**config.mk**
```make
export PLATFORM = ihp-sg13g2
export DESIGN_NAME = fifo_stream_reader_flat
export DESIGN_NICKNAME = d
export VERILOG_FILES = /design/src/rtl/fifo_stream_reader_if.sv /design/src/rtl/fifo_stream_reader.sv /design/src/flat_wrapper.sv
export SDC_FILE = /design/constraint.sdc
export NUM_CORES = 1
export LEC_CHECK = 0
export BUFFER_PORTS_ARGS = -buffer_cell sg13g2_buf_1
export CAP_MARGIN = 20
export CORE_MARGIN = 20
export CORE_UTILIZATION = 54
export CTS_CLUSTER_SIZE = 8
export DETAILED_ROUTE_END_ITERATION = 10
export PLACE_DENSITY_LB_ADDON = 0.08
export SYNTH_ARGS = -nofsm -noshare
export SYNTH_HDL_FRONTEND = slang
export SYNTH_SLANG_ARGS = --single-unit
```
**constraint.sdc**
```tcl
create_clock -name clk_i -period 1.4 [get_ports clk_i]
set_input_delay 0.35 -clock clk_i [delete_from_list [all_inputs] [get_ports clk_i]]
set_output_delay 0.35 -clock clk_i [all_outputs]
set_load 0.1 [all_outputs]
```
**src/rtl/fifo_stream_reader_if.sv**
```systemverilog
// Bus bundle for fifo_stream_reader: the FIFO read port on one side and the
// outgoing valid/ready stream on the other.
//
// Stream handshake: a word moves from master to slave in every cycle where
// m_valid=1 and m_ready=1 at the rising clock edge. Once m_valid is raised,
// m_valid and m_data hold steady until that transfer happens. m_valid never
// depends on m_ready.
//
// FIFO read port: fifo_read=1 in cycle T pops one word; the FIFO presents it
// on fifo_data during cycle T+1. fifo_empty is a registered flag owned by the FIFO.
interface fifo_stream_reader_if #(
  parameter int WIDTH = 8
) ();

  logic             fifo_read;
  logic             fifo_empty;
  logic [WIDTH-1:0] fifo_data;
  logic             m_valid;
  logic             m_ready;
  logic [WIDTH-1:0] m_data;

  // The reader block: drives the read strobe and the stream.
  modport master (
    output fifo_read,
    input  fifo_empty,
    input  fifo_data,
    output m_valid,
    input  m_ready,
    output m_data
  );

  // The environment: the FIFO and the stream sink.
  modport slave (
    input  fifo_read,
    output fifo_empty,
    output fifo_data,
    input  m_valid,
    output m_ready,
    input  m_data
  );

endinterface

```
**src/rtl/fifo_stream_reader.sv**
```systemverilog
// fifo_stream_reader: pulls words out of a FIFO whose read data arrives one
// cycle after the strobe, and presents them as a registered valid/ready stream.
// A two-entry in-order buffer absorbs the read latency, so the block streams
// one word per cycle when the sink is always ready. It also stops reading early
// enough that a word already in flight always finds a free buffer slot.
module fifo_stream_reader #(
  parameter int WIDTH = 8,
  parameter int CNTW  = 16
) (
  input  logic                 clk_i,
  input  logic                 rst_n_i,
  input  logic                 enable_i,
  fifo_stream_reader_if.master bus,
  output logic [CNTW-1:0]      xfer_count_o,
  output logic                 idle_o,
  output logic [1:0]           occ_state_o
);

  // Buffer occupancy doubles as the FSM state; buf0 is always the oldest word.
  typedef enum logic [1:0] {
    OCC_EMPTY = 2'd0,
    OCC_ONE   = 2'd1,
    OCC_TWO   = 2'd2
  } occ_e;

  occ_e             state_q, state_d;
  logic             inflight_q, inflight_d;
  logic [WIDTH-1:0] buf0_q, buf0_d;
  logic [WIDTH-1:0] buf1_q, buf1_d;
  logic [CNTW-1:0]  xfer_q, xfer_d;

  logic             pop;
  logic             capture;
  logic             rd;
  logic [2:0]       committed;

  // A word leaves when the sink takes it. A read issued last cycle delivers its data now.
  assign pop     = (state_q != OCC_EMPTY) && bus.m_ready;
  assign capture = inflight_q;

  // Slots committed at the end of this cycle without a new read:
  // held words plus the word in flight, minus the word being popped.
  always_comb begin
    committed = {1'b0, state_q} + {2'b00, inflight_q} - {2'b00, pop};
  end

  // Issue a read only if its data is sure to have a free slot one cycle later.
  // rst_n gates the strobe directly, so no read leaves during reset.
  assign rd = rst_n_i && enable_i && !bus.fifo_empty && (committed < 3'd2);

  // Next occupancy, buffer contents, in-flight flag and transfer count.
  always_comb begin
    state_d    = state_q;
    buf0_d     = buf0_q;
    buf1_d     = buf1_q;
    inflight_d = rd;
    xfer_d     = xfer_q + {{(CNTW-1){1'b0}}, pop};
    case (state_q)
      OCC_EMPTY: begin
        if (capture) begin
          buf0_d  = bus.fifo_data;
          state_d = OCC_ONE;
        end
      end
      OCC_ONE: begin
        case ({capture, pop})
          2'b11: buf0_d = bus.fifo_data;        // replace the departing word
          2'b10: begin
            buf1_d  = bus.fifo_data;
            state_d = OCC_TWO;
          end
          2'b01: state_d = OCC_EMPTY;
          default: ;
        endcase
      end
      OCC_TWO: begin
        // The read gating never lets a capture arrive here without a pop.
        if (pop) begin
          buf0_d = buf1_q;
          if (capture) begin
            buf1_d = bus.fifo_data;
          end else begin
            state_d = OCC_ONE;
          end
        end
      end
      default: state_d = OCC_EMPTY;
    endcase
  end

  // Control state: reset drops held words, the pending capture and the count.
  always_ff @(posedge clk_i) begin
    if (!rst_n_i) begin
      state_q    <= OCC_EMPTY;
      inflight_q <= 1'b0;
      xfer_q     <= '0;
    end else begin
      state_q    <= state_d;
      inflight_q <= inflight_d;
      xfer_q     <= xfer_d;
    end
  end

  // Data slots: their contents only matter when occupancy says they are valid.
  always_ff @(posedge clk_i) begin
    buf0_q <= buf0_d;
    buf1_q <= buf1_d;
  end

  assign bus.fifo_read = rd;
  assign bus.m_valid   = (state_q != OCC_EMPTY);
  assign bus.m_data    = buf0_q;
  assign xfer_count_o  = xfer_q;
  assign idle_o        = (state_q == OCC_EMPTY) && !inflight_q;
  assign occ_state_o   = state_q;

endmodule

```
**src/flat_wrapper.sv**
```systemverilog
// flat-port wrapper written by rule: the top's interface ports become plain ports
module fifo_stream_reader_flat 
#(
  parameter int WIDTH = 8,
  parameter int CNTW  = 16
)
  (clk_i, rst_n_i, enable_i, xfer_count_o, idle_o, occ_state_o, bus_fifo_read, bus_fifo_empty, bus_fifo_data, bus_m_valid, bus_m_ready, bus_m_data);
  fifo_stream_reader_if #(.WIDTH(WIDTH)) bus_i ();
  input  logic clk_i;
  input  logic rst_n_i;
  input  logic enable_i;
  output logic [CNTW-1:0] xfer_count_o;
  output logic idle_o;
  output logic [1:0] occ_state_o;
  output wire logic [$bits(bus_i.fifo_read)-1:0] bus_fifo_read;
  input wire logic [$bits(bus_i.fifo_empty)-1:0] bus_fifo_empty;
  input wire logic [$bits(bus_i.fifo_data)-1:0] bus_fifo_data;
  output wire logic [$bits(bus_i.m_valid)-1:0] bus_m_valid;
  input wire logic [$bits(bus_i.m_ready)-1:0] bus_m_ready;
  output wire logic [$bits(bus_i.m_data)-1:0] bus_m_data;
  assign bus_fifo_read = bus_i.fifo_read;
  assign bus_i.fifo_empty = bus_fifo_empty;
  assign bus_i.fifo_data = bus_fifo_data;
  assign bus_m_valid = bus_i.m_valid;
  assign bus_i.m_ready = bus_m_ready;
  assign bus_m_data = bus_i.m_data;
  fifo_stream_reader #(.WIDTH(WIDTH), .CNTW(CNTW)) u_core (.clk_i(clk_i), .rst_n_i(rst_n_i), .enable_i(enable_i), .bus(bus_i), .xfer_count_o(xfer_count_o), .idle_o(idle_o), .occ_state_o(occ_state_o));
endmodule
```
### After elaboration in Yosys (flattened, before gate mapping)

Index checks and enable logic that the tools add are counted.

| word-level totals | value |
|---|---|
| flip-flop bits (word level) | 35 |
| word-level logic and storage cells | 47 |

| operators by class | value |
|---|---|
| add/subtract/negate cells | 3 |
| magnitude comparators | 1 |
| equality and inequality tests | 12 |
| muxes and demuxes | 12 |
| reduce and logical (&&, ||, !) cells | 14 |

Operators with widths:

| kind | count |
|---|---|
| 2-to-1 mux 8 bit | 5 |
| case mux 8 bit (3 select lines) | 1 |
| adder 16 x 1 -> 16 bit | 1 |
| case mux 8 bit (2 select lines) | 1 |
| AND reduction 4 bit | 3 |
| inequality test 2 x 1 -> 1 bit (second input constant) | 4 |
| == test 2 bit (second input constant) | 3 |
| 2-to-1 mux 2 bit | 3 |
| case mux 2 bit (3 select lines) | 1 |
| logical AND 1 bit | 5 |
| == test 2 x 1 -> 1 bit (second input constant) | 2 |
| inequality test 2 bit (second input constant) | 2 |
| case mux 2 bit (2 select lines) | 1 |
| nonzero test 2 bit | 2 |
| adder 2 x 1 -> 3 bit | 1 |
| < comparator 3 x 2 -> 1 bit (second input constant) | 1 |
| inequality test 3 x 2 -> 1 bit (second input constant) | 1 |
| nonzero test 3 bit | 1 |
| subtractor 3 x 1 -> 3 bit | 1 |
| logical NOT 1 bit | 2 |
| logical NOT 2 bit | 1 |

### Logic depth before layout (Yosys ltp)

Gate-level depths: netlist (run 1).

| depth | value |
|---|---|
| depth after elaboration | 5 |
| depth in mapped cells | 6 |
| depth with buffers taken out | 4 |

### Least setup slack after synthesis (run 1)

OpenSTA, ideal clock, no wires.

| timing path | value |
|---|---|
| kind | register -> output |
| from | register u_core.state_q[1] (netlist: u_core.occ_state_o[1]) |
| to | output port idle_o |
| arrival time | 1.980 ns |
| required time | 1.050 ns |
| slack | -0.930 ns |
| cell stages (with the launch flop) | 5 |
| path buffers | 1 |
| path through | dfrbpq_1 -> buf_8 -> inv_1 -> nand2_1 -> nor2_1 |

| on the way | value |
|---|---|
| cells in the longest elaborated chain, start to end | 2 |

RTL lines:

| what | RTL line | source |
|---|---|---|
| start: declaration | fifo_stream_reader.sv:26 | `occ_e state_q, state_d;` |
| start signal: assignment | fifo_stream_reader.sv:98 | `state_q <= state_d;` |
| logical NOT 2 bit | fifo_stream_reader.sv:114 | `assign idle_o = (state_q == OCC_EMPTY) && !inflight_q;` |
| logical AND 1 bit | fifo_stream_reader.sv:114 |  |
| end: declaration | flat_wrapper.sv:13 | `output logic idle_o;` |

No other way between the ends.

### Worst setup path in the final report (run 1)

| timing path | value |
|---|---|
| from | register u_core.inflight_q (netlist: u_core.capture) |
| to | output port bus_fifo_read |

| on the way | value |
|---|---|
| cells in the longest elaborated chain, start to end | 4 |

RTL lines:

| what | RTL line | source |
|---|---|---|
| start: declaration | fifo_stream_reader.sv:27 | `logic inflight_q, inflight_d;` |
| start signal: assignment | fifo_stream_reader.sv:99 | `inflight_q <= inflight_d;` |
| adder 2 x 1 -> 3 bit | fifo_stream_reader.sv:44 | `committed = {1'b0, state_q} + {2'b00, inflight_q} - {2'b00, pop};` |
| subtractor 3 x 1 -> 3 bit | fifo_stream_reader.sv:44 |  |
| < comparator 3 x 2 -> 1 bit | fifo_stream_reader.sv:49 | `assign rd = rst_n_i && enable_i && !bus.fifo_empty && (committed < 3'd2);` |
| logical AND 1 bit | fifo_stream_reader.sv:49 |  |
| end: declaration | flat_wrapper.sv:15 | `output wire logic [$bits(bus_i.fifo_read)-1:0] bus_fifo_read;` |

No other way between the ends.

==> results of run 1 <==
==> layer usage <==
metal	vias up	routed length, um	share of wire	global-route usage
Metal4	0	113	0.020	0
Metal3	24	2420	0.42	0.0901
Metal5	-	0	0	0
Metal2	610	3250	0.56	0.162
Metal1	767	-	-	-
==> registers in the layout (all words and copies together), names as in the netlist <==
name and cells:
u_core.occ_state_o 2, u_core.capture 1, u_core.buf1_q 8, u_core.xfer_count_o 16, u_core.bus.m_data 8
==> critical path, delay by kind of cell (launching register included) <==
family          cells  cell delay [ps]
compound gates      2              290
buf+inv             2              210
flops               1              220
==> placed cells by master, fill, tap and decap left out <==
cell      Yosys  layout
or3_1         1       1
a221oi_1      2       2
xnor2_1       5       5
nor2_1       16      15
buf_8         3       1
inv_1        11      15
a22oi_1       3       3
nor2b_1       2       2
tiehi         1      35
nand3_1       2       2
dfrbpq_2      0       7
or3_2         1       1
inv_8         0       1
mux2_1       31      31
nand4_1       6       6
a21oi_1       5       5
o21ai_1       9       9
nand2_1       7       6
buf_4         0       9
nor2_2        0       1
dfrbpq_1     35      28
nor3_2        1       1
nor3_1        4       4
nand3b_1      4       4
buf_2         0       5
nand2_2       0       1
nand2b_1      3       3
and2_1        7       7
nor4_2        2       2
buf_1         4      52
nor4_1        2       2
==> cell families (layout without fill, tap and decap cells) <==
group	Yosys count	after routing
and+or+nand+nor	58	58
DFF	35	35
muxes	31	31
AOI/OAI and AO/OA	19	19
buffers and inverters	18	83
xor gates and xnor gates	5	5
other	1	35
==> power by group through the flow <==
stage / sequential, mW / combinational [mW] / clock, mW
after CTS: 1.49 / 0.359 / 0.514
after detailed placement: 1.51 / 0.357 / 0
final: 1.49 / 0.357 / 0.500
after floorplan: 1.68 / 0.109 / 0
after global placement: 1.50 / 0.352 / 0
after global routing: 1.50 / 0.380 / 0.550
==> metrics by stage <==
step                instances  total power [mW]  utilization  worst slack [ps]
finish                    266              2.35        0.729              99.6
global route              266              2.43        0.729              28.4
CTS                       264              2.37        0.727              18.0
detailed placement        248              1.87        0.696               123
global placement          248              1.85        0.696               146
floorplan                 201              1.79            -              -454
==> cells in the mapped netlist (3+ instances only) <==
cell type	n	area share
a21oi_1	5	0.014
a22oi_1	3	0.010
and2_1	7	0.019
buf_1	4	0.0089
buf_8	3	0.022
dfrbpq_1	35	0.53
inv_1	11	0.018
mux2_1	31	0.17
nand2_1	7	0.016
nand2b_1	3	0.0083
nand3b_1	4	0.016
nand4_1	6	0.020
nor2_1	16	0.036
nor3_1	4	0.011
o21ai_1	9	0.025
xnor2_1	5	0.022
==> final timing paths <==
kind,startpoint,end,slack [ps],depth (start not counted)
worst max-delay path,u_core.capture$_SDFF_PN0_,bus_fifo_read,100,4
worst min-delay path,enable_i,u_core.capture$_SDFF_PN0_,300,3
worst max register to register,u_core.occ_state_o[1]$_SDFFE_PN0P_,u_core.xfer_count_o[7]$_SDFF_PN0_,190,7
worst min register to register,u_core.bus.m_data[5]$_DFFE_PP_,u_core.bus.m_data[5]$_DFFE_PP_,320,1
==> layout make-up <==
type	instances	area (um2)
Sequential cell	35	1730
Fill cell	265	1510
Multi-Input combinational cell	113	1390
Timing Repair Buffer	56	432
Tie cell	35	254
Clock buffer	11	145
Inverter	11	72.6
Clock inverter	5	27.2
==> timing repair <==
action                                  4_1_cts  5_1_grt
resized for setup                             0        1
endpoints found under the setup margin        0        1
hold endpoints to repair                      0        0
setup buffers                                 0        3
==> impl_metrics.csv, run 1 <==
group,metric,value,unit
status,status,"finished, final reports clean",
place,place_area,0.00386,mm2
detailed_routing,drc,0,
worst_setup_path,crit_fanout,7,
worst_setup_path,cp-end-kind,"output pin",
timing,fin_crit_sh,0.929,
die,start_util,0.587,
power,switching_share,0.230,
timing,hold_ws,298,ps
clock_tree,htree_num_levels,3,
synthesis,yosysSeqAreaShare,0.526,
grt,grt_use_total,0.0608,
worst_setup_path,cpPeakStageDelay,220,ps
detailed_routing,drt-pass1-iter-count,4,
timing,drv_slew,0,
worst_setup_path,cp_data_arrival_time,950,ps
synthesis,synthesis.area,0.00326,mm2
clock_tree,cts_buffers,9,
run,drv_cap,0,
power,seqPwrFrac,0.635,
die,die_x,118,um
power,p_clk_frac,0.213,
timing,slew_headroom,0.828,
grt,grt_max_degree,9,
grt,grt_pass1_wl,9280,um
synthesis,ys_ff_latch,35,
grt,antenna_found_initial,0,
clock_tree,clkSinkCount,35,
die,ioPinCount,42,
synthesis,yosys_warnings,1,
power,powerDensity,581,mW/mm2
timing,hold_viol,0,
synthesis,synth.distinct_cells,25,
synthesis,synthFlopType,"dfrbpq_1",
power,power.switching,540,uW
place,gp_congestion,0.514,
timing,setup_viol,0,
worst_setup_path,path_cells,"inv_1 -> o21ai_1 -> a221oi_1 -> buf_8",
synthesis,avgSynthCellArea,19.5,um2
timing,drv_fanout,0,
grt,overflow,0,
power,ir_worst_vdd,3340,uV
timing,worst_pin_slew,430,ps
final_layout,fin_nets,274,
clock_tree,cts_root_buffer,"buf_4",
grt,grt_pass1_vias,1447,
hold_path,hold_class,"in2reg",
detailed_routing,drtIter0Drc,50,
die,core_area,0.00555,mm2
final_layout,design_area,0.00404,mm2
place,hpwl,4610,um
detailed_routing,antenna_left,0,
detailed_routing,wl_per_cell,21.7,um
clock_tree,postCtsHoldBufs,0,
synthesis,synth_comb_area_leader,"multiplexers",
timing,fin_skew,5.49,ps
timing,fmax,769,MHz
clock_tree,clockBufferDepth,2,
detailed_routing,wirelength,5780,um
timing,tns,0,ps
detailed_routing,vias,1401,
synthesis,syn-instance-count,167,
final_layout,diodes,0,
synthesis,synthSimpleGateAreaFrac,0.170,
clock_tree,clkSlewWorstSetupHoldPaths,40,ps
die,fp.dieArea,0.0139,mm2
place,portBuffers,41,
synthesis,yosys-mux-area-fraction,0.173,
worst_setup_path,critPathSlowestCell,"dfrbpq_2",
final_layout,drive_gt1_frac,0.109,
die,rows,19,
synthesis,synth_xor_area_frac,0.0223,
die,fp.dieH,118,um
timing,period_needed,1300,ps
detailed_routing,viasPerCell,5.27,
clock_tree,cts_tree,"built",
clock_tree,clk_latency,220,ps
worst_setup_path,critPathLaunchType,"register",
die,nWellTaps,0,
final_layout,syn_to_final_growth,24.0,%
timing,rsz0062_at_grt,"no",
worst_setup_path,worst-endpoint-required,1050,ps
power,p_int,1.81,mW
power,combPwrFrac,0.152,
power,p_leak,114,nW
synthesis,synth_compound_area_frac,0.0578,
worst_setup_path,worstSetupPathType,"reg2out",
Power figures use the tool's default switching activity.
==> run 2: changes to the inputs <==
- REMOVE_ABC_BUFFERS: default -> 1
==> run 2 against run 1 <==
Sequential share of layout area increased by 0.13 points. Clock power decreased by 4.8%. Combinational power about the same. Core utilization decreased by 0.69 points. Worst setup slack got worse by 20 ps. Wire length decreased by 2.9%. Maximum frequency decreased by 1.5%. Clock-buffer cell count decreased by 2. Global-route usage decreased by 0.18 points. Critical endpoint unchanged. Largest cell class unchanged. Highest routed layer unchanged.
==> impl_metrics.csv, run 2 (synthesis gave the netlist of run 1 again) <==
group,metric,value,unit
timing,drv_fanout,0,
grt,grt-busiest-layer,"Metal2",
place,hpwl,4470,um
place,place_inst,247,
clock_tree,cts_tree,"built",
clock_tree,clk_latency,220,ps
place,gp_congestion,0.523,
timing,fin_crit_sh,0.943,
grt,grt_pass1_vias,1470,
clock_tree,cts_setup_buffers,0,
clock_tree,clkSlewWorstSetupHoldPaths,40,ps
detailed_routing,vias,1385,
final_layout,design_area,0.00401,mm2
timing,fmax,757,MHz
grt,grt_use_metal4,0,
hold_path,hold_end,"u_core.capture$_SDFF_PN0_",
clock_tree,cts_buffers,9,
grt,antenna_found_initial,0,
detailed_routing,viasPerCell,5.31,
run,drv_cap,0,
timing,worst_pin_slew,428,ps
clock_tree,htree_num_levels,3,
grt,grt.metal2_usage,0.148,
place,place_area,0.00383,mm2
detailed_routing,antenna_left,0,
die,fp.dieH,118,um
detailed_routing,drc,0,
final_layout,utilization,0.722,
grt,grt_max_degree,9,
die,nWellTaps,0,
detailed_routing,wl_per_cell,21.5,um
timing,rsz0062_at_grt,"no",
grt,grt_use_total,0.0590,
timing,setup_viol,0,
power,p_leak,119,nW
place,portBuffers,41,
timing,drv_slew,0,
final_layout,largest_reg_flops,16,
power,powerDensity,580,mW/mm2
final_layout,fin_cells,261,
final_layout,final_cell_mix,"buf_1, tiehi, dfrbpq_1",
hold_path,hold_class,"in2reg",
worst_setup_path,cp_data_arrival_time,970,ps
worst_setup_path,worst-endpoint-required,1050,ps
die,rows,19,
detailed_routing,wirelength,5620,um
final_layout,diodes,0,
timing,fin_skew,3.74,ps
grt,grt_pass1_wl,9060,um
worst_setup_path,cp-end-kind,"output pin",
die,ioPinCount,42,
hold_path,whs_path_depth,3,
clock_tree,cts_root_buffer,"buf_4",
die,start_util,0.587,
worst_setup_path,reg2reg_depth,4,
die,die_x,118,um
worst_setup_path,reg2reg_slack,240,ps
timing,hold_ws,319,ps
timing,slew_headroom,0.829,
worst_setup_path,worstSetupPathType,"reg2out",
worst_setup_path,path_cells,"inv_2 -> o21ai_1 -> a221oi_1 -> buf_8",
worst_setup_path,cpPeakStageDelay,230,ps
worst_setup_path,r2r-end,"u_core.xfer_count_o[15]$_SDFF_PN0_",
clock_tree,clkSinkCount,35,
status,status,"finished, final reports clean",
timing,hold_viol,0,
power,ir_worst_vdd,4240,uV
final_layout,fin_nets,271,
final_layout,drive_gt1_frac,0.0958,
clock_tree,clockBufferDepth,2,
die,fp.dieArea,0.0139,mm2
grt,overflow,0,
worst_setup_path,crit_fanout,4,
hold_path,hold_path_startpoint,"enable_i",
worst_setup_path,critPathSlowestCell,"a221oi_1",
worst_setup_path,rr_startpoint,"u_core.occ_state_o[0]$_SDFFE_PN0P_",
die,core_area,0.00555,mm2
power,finalPower,2.33,mW
worst_setup_path,critPathLaunchType,"register",
detailed_routing,drtIter0Drc,38,
timing,period_needed,1320,ps
final_layout,syn_to_final_growth,22.9,%
grt,gr-usage-metal3,0.0945,
final_layout,fillCellCount,249,
detailed_routing,drt-pass1-iter-count,4,
final_layout,layout_commonest_cell,"buf_1",
run 2: changes by cell type in the layout (fill, tap and decap cells not counted), moves of 2 or more:
| cell | before | now |
|---|---|---|
| dfrbpq_1 | 28 | 34 |
| buf_2 | 5 | 7 |
| dfrbpq_2 | 7 | 1 |
| buf_1 | 52 | 43 |
run 2: layer usage:
layer,vias up,routed length (um)
Metal1,762,-
Metal2,605,3110
Metal3,18,2430
Metal4,0,76
Metal5,-,0
run 2: how the worst max path moves through the flow:
stage | slack [ps] | start | to
floorplan | -910 | u_core.occ_state_o[1]$_SDFFE_PN0P_ | idle_o
global route | 3 | u_core.occ_state_o[1]$_SDFFE_PN0P_ | bus_fifo_read
detailed placement | 80 | bus_m_ready | bus_fifo_read
CTS | 20 | u_core.occ_state_o[1]$_SDFFE_PN0P_ | bus_fifo_read
finish | 80 | u_core.occ_state_o[1]$_SDFFE_PN0P_ | bus_fifo_read
global placement | 130 | bus_m_ready | u_core.xfer_count_o[15]$_SDFF_PN0_
run 2: repair_timing:
item	4_1_cts	5_1_grt
hold buffers	0	0
resized for setup	0	4
endpoints found under the hold margin	0	0
setup endpoints to repair	0	2
run 2: report_power, final:
part	internal (mW)	switching, mW
combinational	0.0884	0.270
sequential	1.46	0.0288
clock	0.246	0.230
total	1.80	0.529
run 2: cell type report:
| class | count | area (um2) | area share |
|---|---|---|---|
| Clock inverter | 5 | 27.2 | 0.00679 |
| Sequential cell | 35 | 1720 | 0.428 |
| Multi-Input combinational cell | 113 | 1380 | 0.344 |
| Clock buffer | 9 | 131 | 0.0326 |
| Tie cell | 35 | 254 | 0.0634 |
| Timing Repair Buffer | 53 | 437 | 0.109 |
| Inverter | 11 | 61.7 | 0.0154 |
run 2: through the flow:
| stage | setup TNS [ps] | setup WS [ps] |
|---|---|---|
| after global routing | 0 | 2.64 |
| after global placement | 0 | 132 |
| after CTS | 0 | 25.0 |
| after detailed placement | 0 | 78.1 |
| after floorplan | -2350 | -915 |
| final | 0 | 79.3 |
run 2: worst max-delay path, delay by kind of cell (launching register included):
kind	cells	cell delay, ps
flops	1	210
compound gates	2	310
buf+inv	2	230
==> run 3: changes to the inputs <==
- BUFFER_PORTS_ARGS: -buffer_cell sg13g2_buf_1 -> default
- CORE_UTILIZATION: 54 -> 55
- DONT_BUFFER_PORTS: default -> 1
- TNS_END_PERCENT: default -> 20
- clock period: 1.4 -> 1.5 ns (I/O delays scaled with it)
==> run 3 against run 2 <==
Critical path depth is 1 lower. Combinational power is 64% lower. Clock-buffer cell count stayed put. Register-to-register slack worse by 30 ps. Non-clock buffer count is 25 lower. Final cell count is 9.6% lower. Die area is 1.2% lower. Final area is 5.0% lower. Highest routed layer unchanged.
==> impl_metrics.csv, run 3 (synthesis gave the netlist of run 1 again) <==
group,metric,value,unit
status,status,"finished, final reports clean",
detailed_routing,metal3_wirelength,2180,um
power,p_int,1.65,mW
run,drv_cap,0,
die,core_area,0.00552,mm2
timing,fin_crit_sh,0.923,
die,ioPinCount,42,
grt,grt_use_total,0.0558,
grt,antenna_found_initial,0,
timing,setup_viol,0,
clock_tree,clockBufferDepth,2,
worst_setup_path,crit_path_start,"u_core.capture$_SDFF_PN0_",
final_layout,diodes,0,
die,rows,19,
final_layout,final_cell_mix,"dfrbpq_1, tiehi, mux2_1",
timing,rsz0062_at_grt,"no",
worst_setup_path,crit_fanout,7,
final_layout,utilization,0.690,
power,ir_worst_vdd,8030,uV
grt,overflow,0,
clock_tree,ctsResizeCount,0,
hold_path,hold_class,"in2reg",
detailed_routing,wl_per_cell,22.7,um
detailed_routing,viasPerCell,5.53,
final_layout,syn_to_final_growth,16.8,%
clock_tree,cts_buffers,9,
detailed_routing,wl_metal4,113,um
clock_tree,postCtsHoldBufs,0,
power,combPwrFrac,0.061,
clock_tree,cts_root_buffer,"buf_4",
power,power.switching,479,uW
detailed_routing,drt-metal2-wl,3060,um
final_layout,largest_reg_flops,16,
place,gp_congestion,0.482,
place,portBuffers,0,
worst_setup_path,worst-endpoint-required,1120,ps
detailed_routing,highest_layer,"Metal4",
clock_tree,htree_num_levels,3,
worst_setup_path,critPathLaunchType,"register",
clock_tree,clkSlewWorstSetupHoldPaths,40,ps
grt,grt_max_degree,10,
worst_setup_path,worstSetupPathType,"reg2out",
worst_setup_path,cp-end-kind,"output pin",
clock_tree,clk_latency,220,ps
timing,fmax,722,MHz
die,fp.dieArea,0.0137,mm2
die,nWellTaps,0,
clock_tree,cts_tree,"built",
grt,grt_pass1_wl,8360,um
final_layout,fin_nets,246,
detailed_routing,vias,1305,
detailed_routing,drtIter0Drc,68,
timing,period_needed,1380,ps
timing,fin_skew,4.50,ps
place,hpwl,4180,um
hold_path,hold_path_startpoint,"enable_i",
detailed_routing,drc,0,
grt,grt_pass1_vias,1301,
final_layout,drive_gt1_frac,0.0763,
timing,drv_fanout,0,
die,die_x,117,um
timing,slew_headroom,0.804,
die,fp.dieH,117,um
detailed_routing,drt-pass1-iter-count,4,
power,seqPwrFrac,0.729,
die,start_util,0.591,
timing,tns,0,ps
detailed_routing,antenna_left,0,
worst_setup_path,rr_startpoint,"u_core.xfer_count_o[1]$_SDFF_PN0_",
clock_tree,clkSinkCount,35,
worst_setup_path,cp_data_arrival_time,1010,ps
timing,hold_viol,0,
power,p_clk_frac,0.210,
clock_tree,cts_setup_buffers,0,
power,switching_share,0.224,
detailed_routing,wirelength,5360,um
power,powerDensity,561,mW/mm2
timing,drv_slew,0,
power,p_leak,124,nW
timing,worst_pin_slew,492,ps
## run 3: cell types whose count changed in the layout (fill, tap and decap cells not counted), sizes merged
cell,change
buf,-25
## run 3: worst max-delay path, stage by stage, from the launching register on
cell and delay (ps):
dfrbpq_1 240, nand2b_1 180, a221oi_1 210, buf_8 160
## run 3: area by class of cell
cell class / count / area (um2)
Sequential cell: 35 / 1710
Fill cell: 265 / 1710
Multi-Input combinational cell: 113 / 1380
Tie cell: 35 / 254
Timing Repair Buffer: 28 / 241
Clock buffer: 9 / 131
Inverter: 11 / 59.9
Clock inverter: 5 / 27.2
## run 3: routing by layer
layer,global-route usage,up-vias
Metal4,0,0
Metal5,0,-
Metal2,0.151,568
Metal1,-,713
Metal3,0.0812,24
## run 3: power by group through the flow
stage	sequential [mW]	clock [mW]	combinational [mW]
after floorplan	1.57	0	0.0959
after global placement	1.57	0	0.127
after detailed placement	1.57	0	0.129
after CTS	1.56	0.465	0.131
after global routing	1.56	0.501	0.143
final	1.56	0.447	0.130
## run 3: final timing paths
| kind | slack [ps] | cells past startpoint | endpoint |
|---|---|---|---|
| hold / removal | 270 | 2 | u_core.capture$_SDFF_PN0_ |
| setup reg to reg | 210 | 5 | u_core.xfer_count_o[3]$_SDFF_PN0_ |
| hold reg to reg | 320 | 1 | u_core.buf1_q[7]$_DFFE_PP_ |
| setup / recovery | 120 | 3 | bus_fifo_read |
## run 3: per-stage QoR
step | instance area [um2] | power (mW) | worst slack [ps] | hold slack (ps) | instances
floorplan | 3410 | 1.67 | -840 | 299 | 194
global placement | 3650 | 1.70 | 296 | 309 | 222
detailed placement | 3650 | 1.70 | 245 | 309 | 222
CTS | 3810 | 2.16 | 109 | 255 | 236
global route | 3810 | 2.21 | 23.8 | 260 | 236
finish | 3810 | 2.13 | 116 | 269 | 236
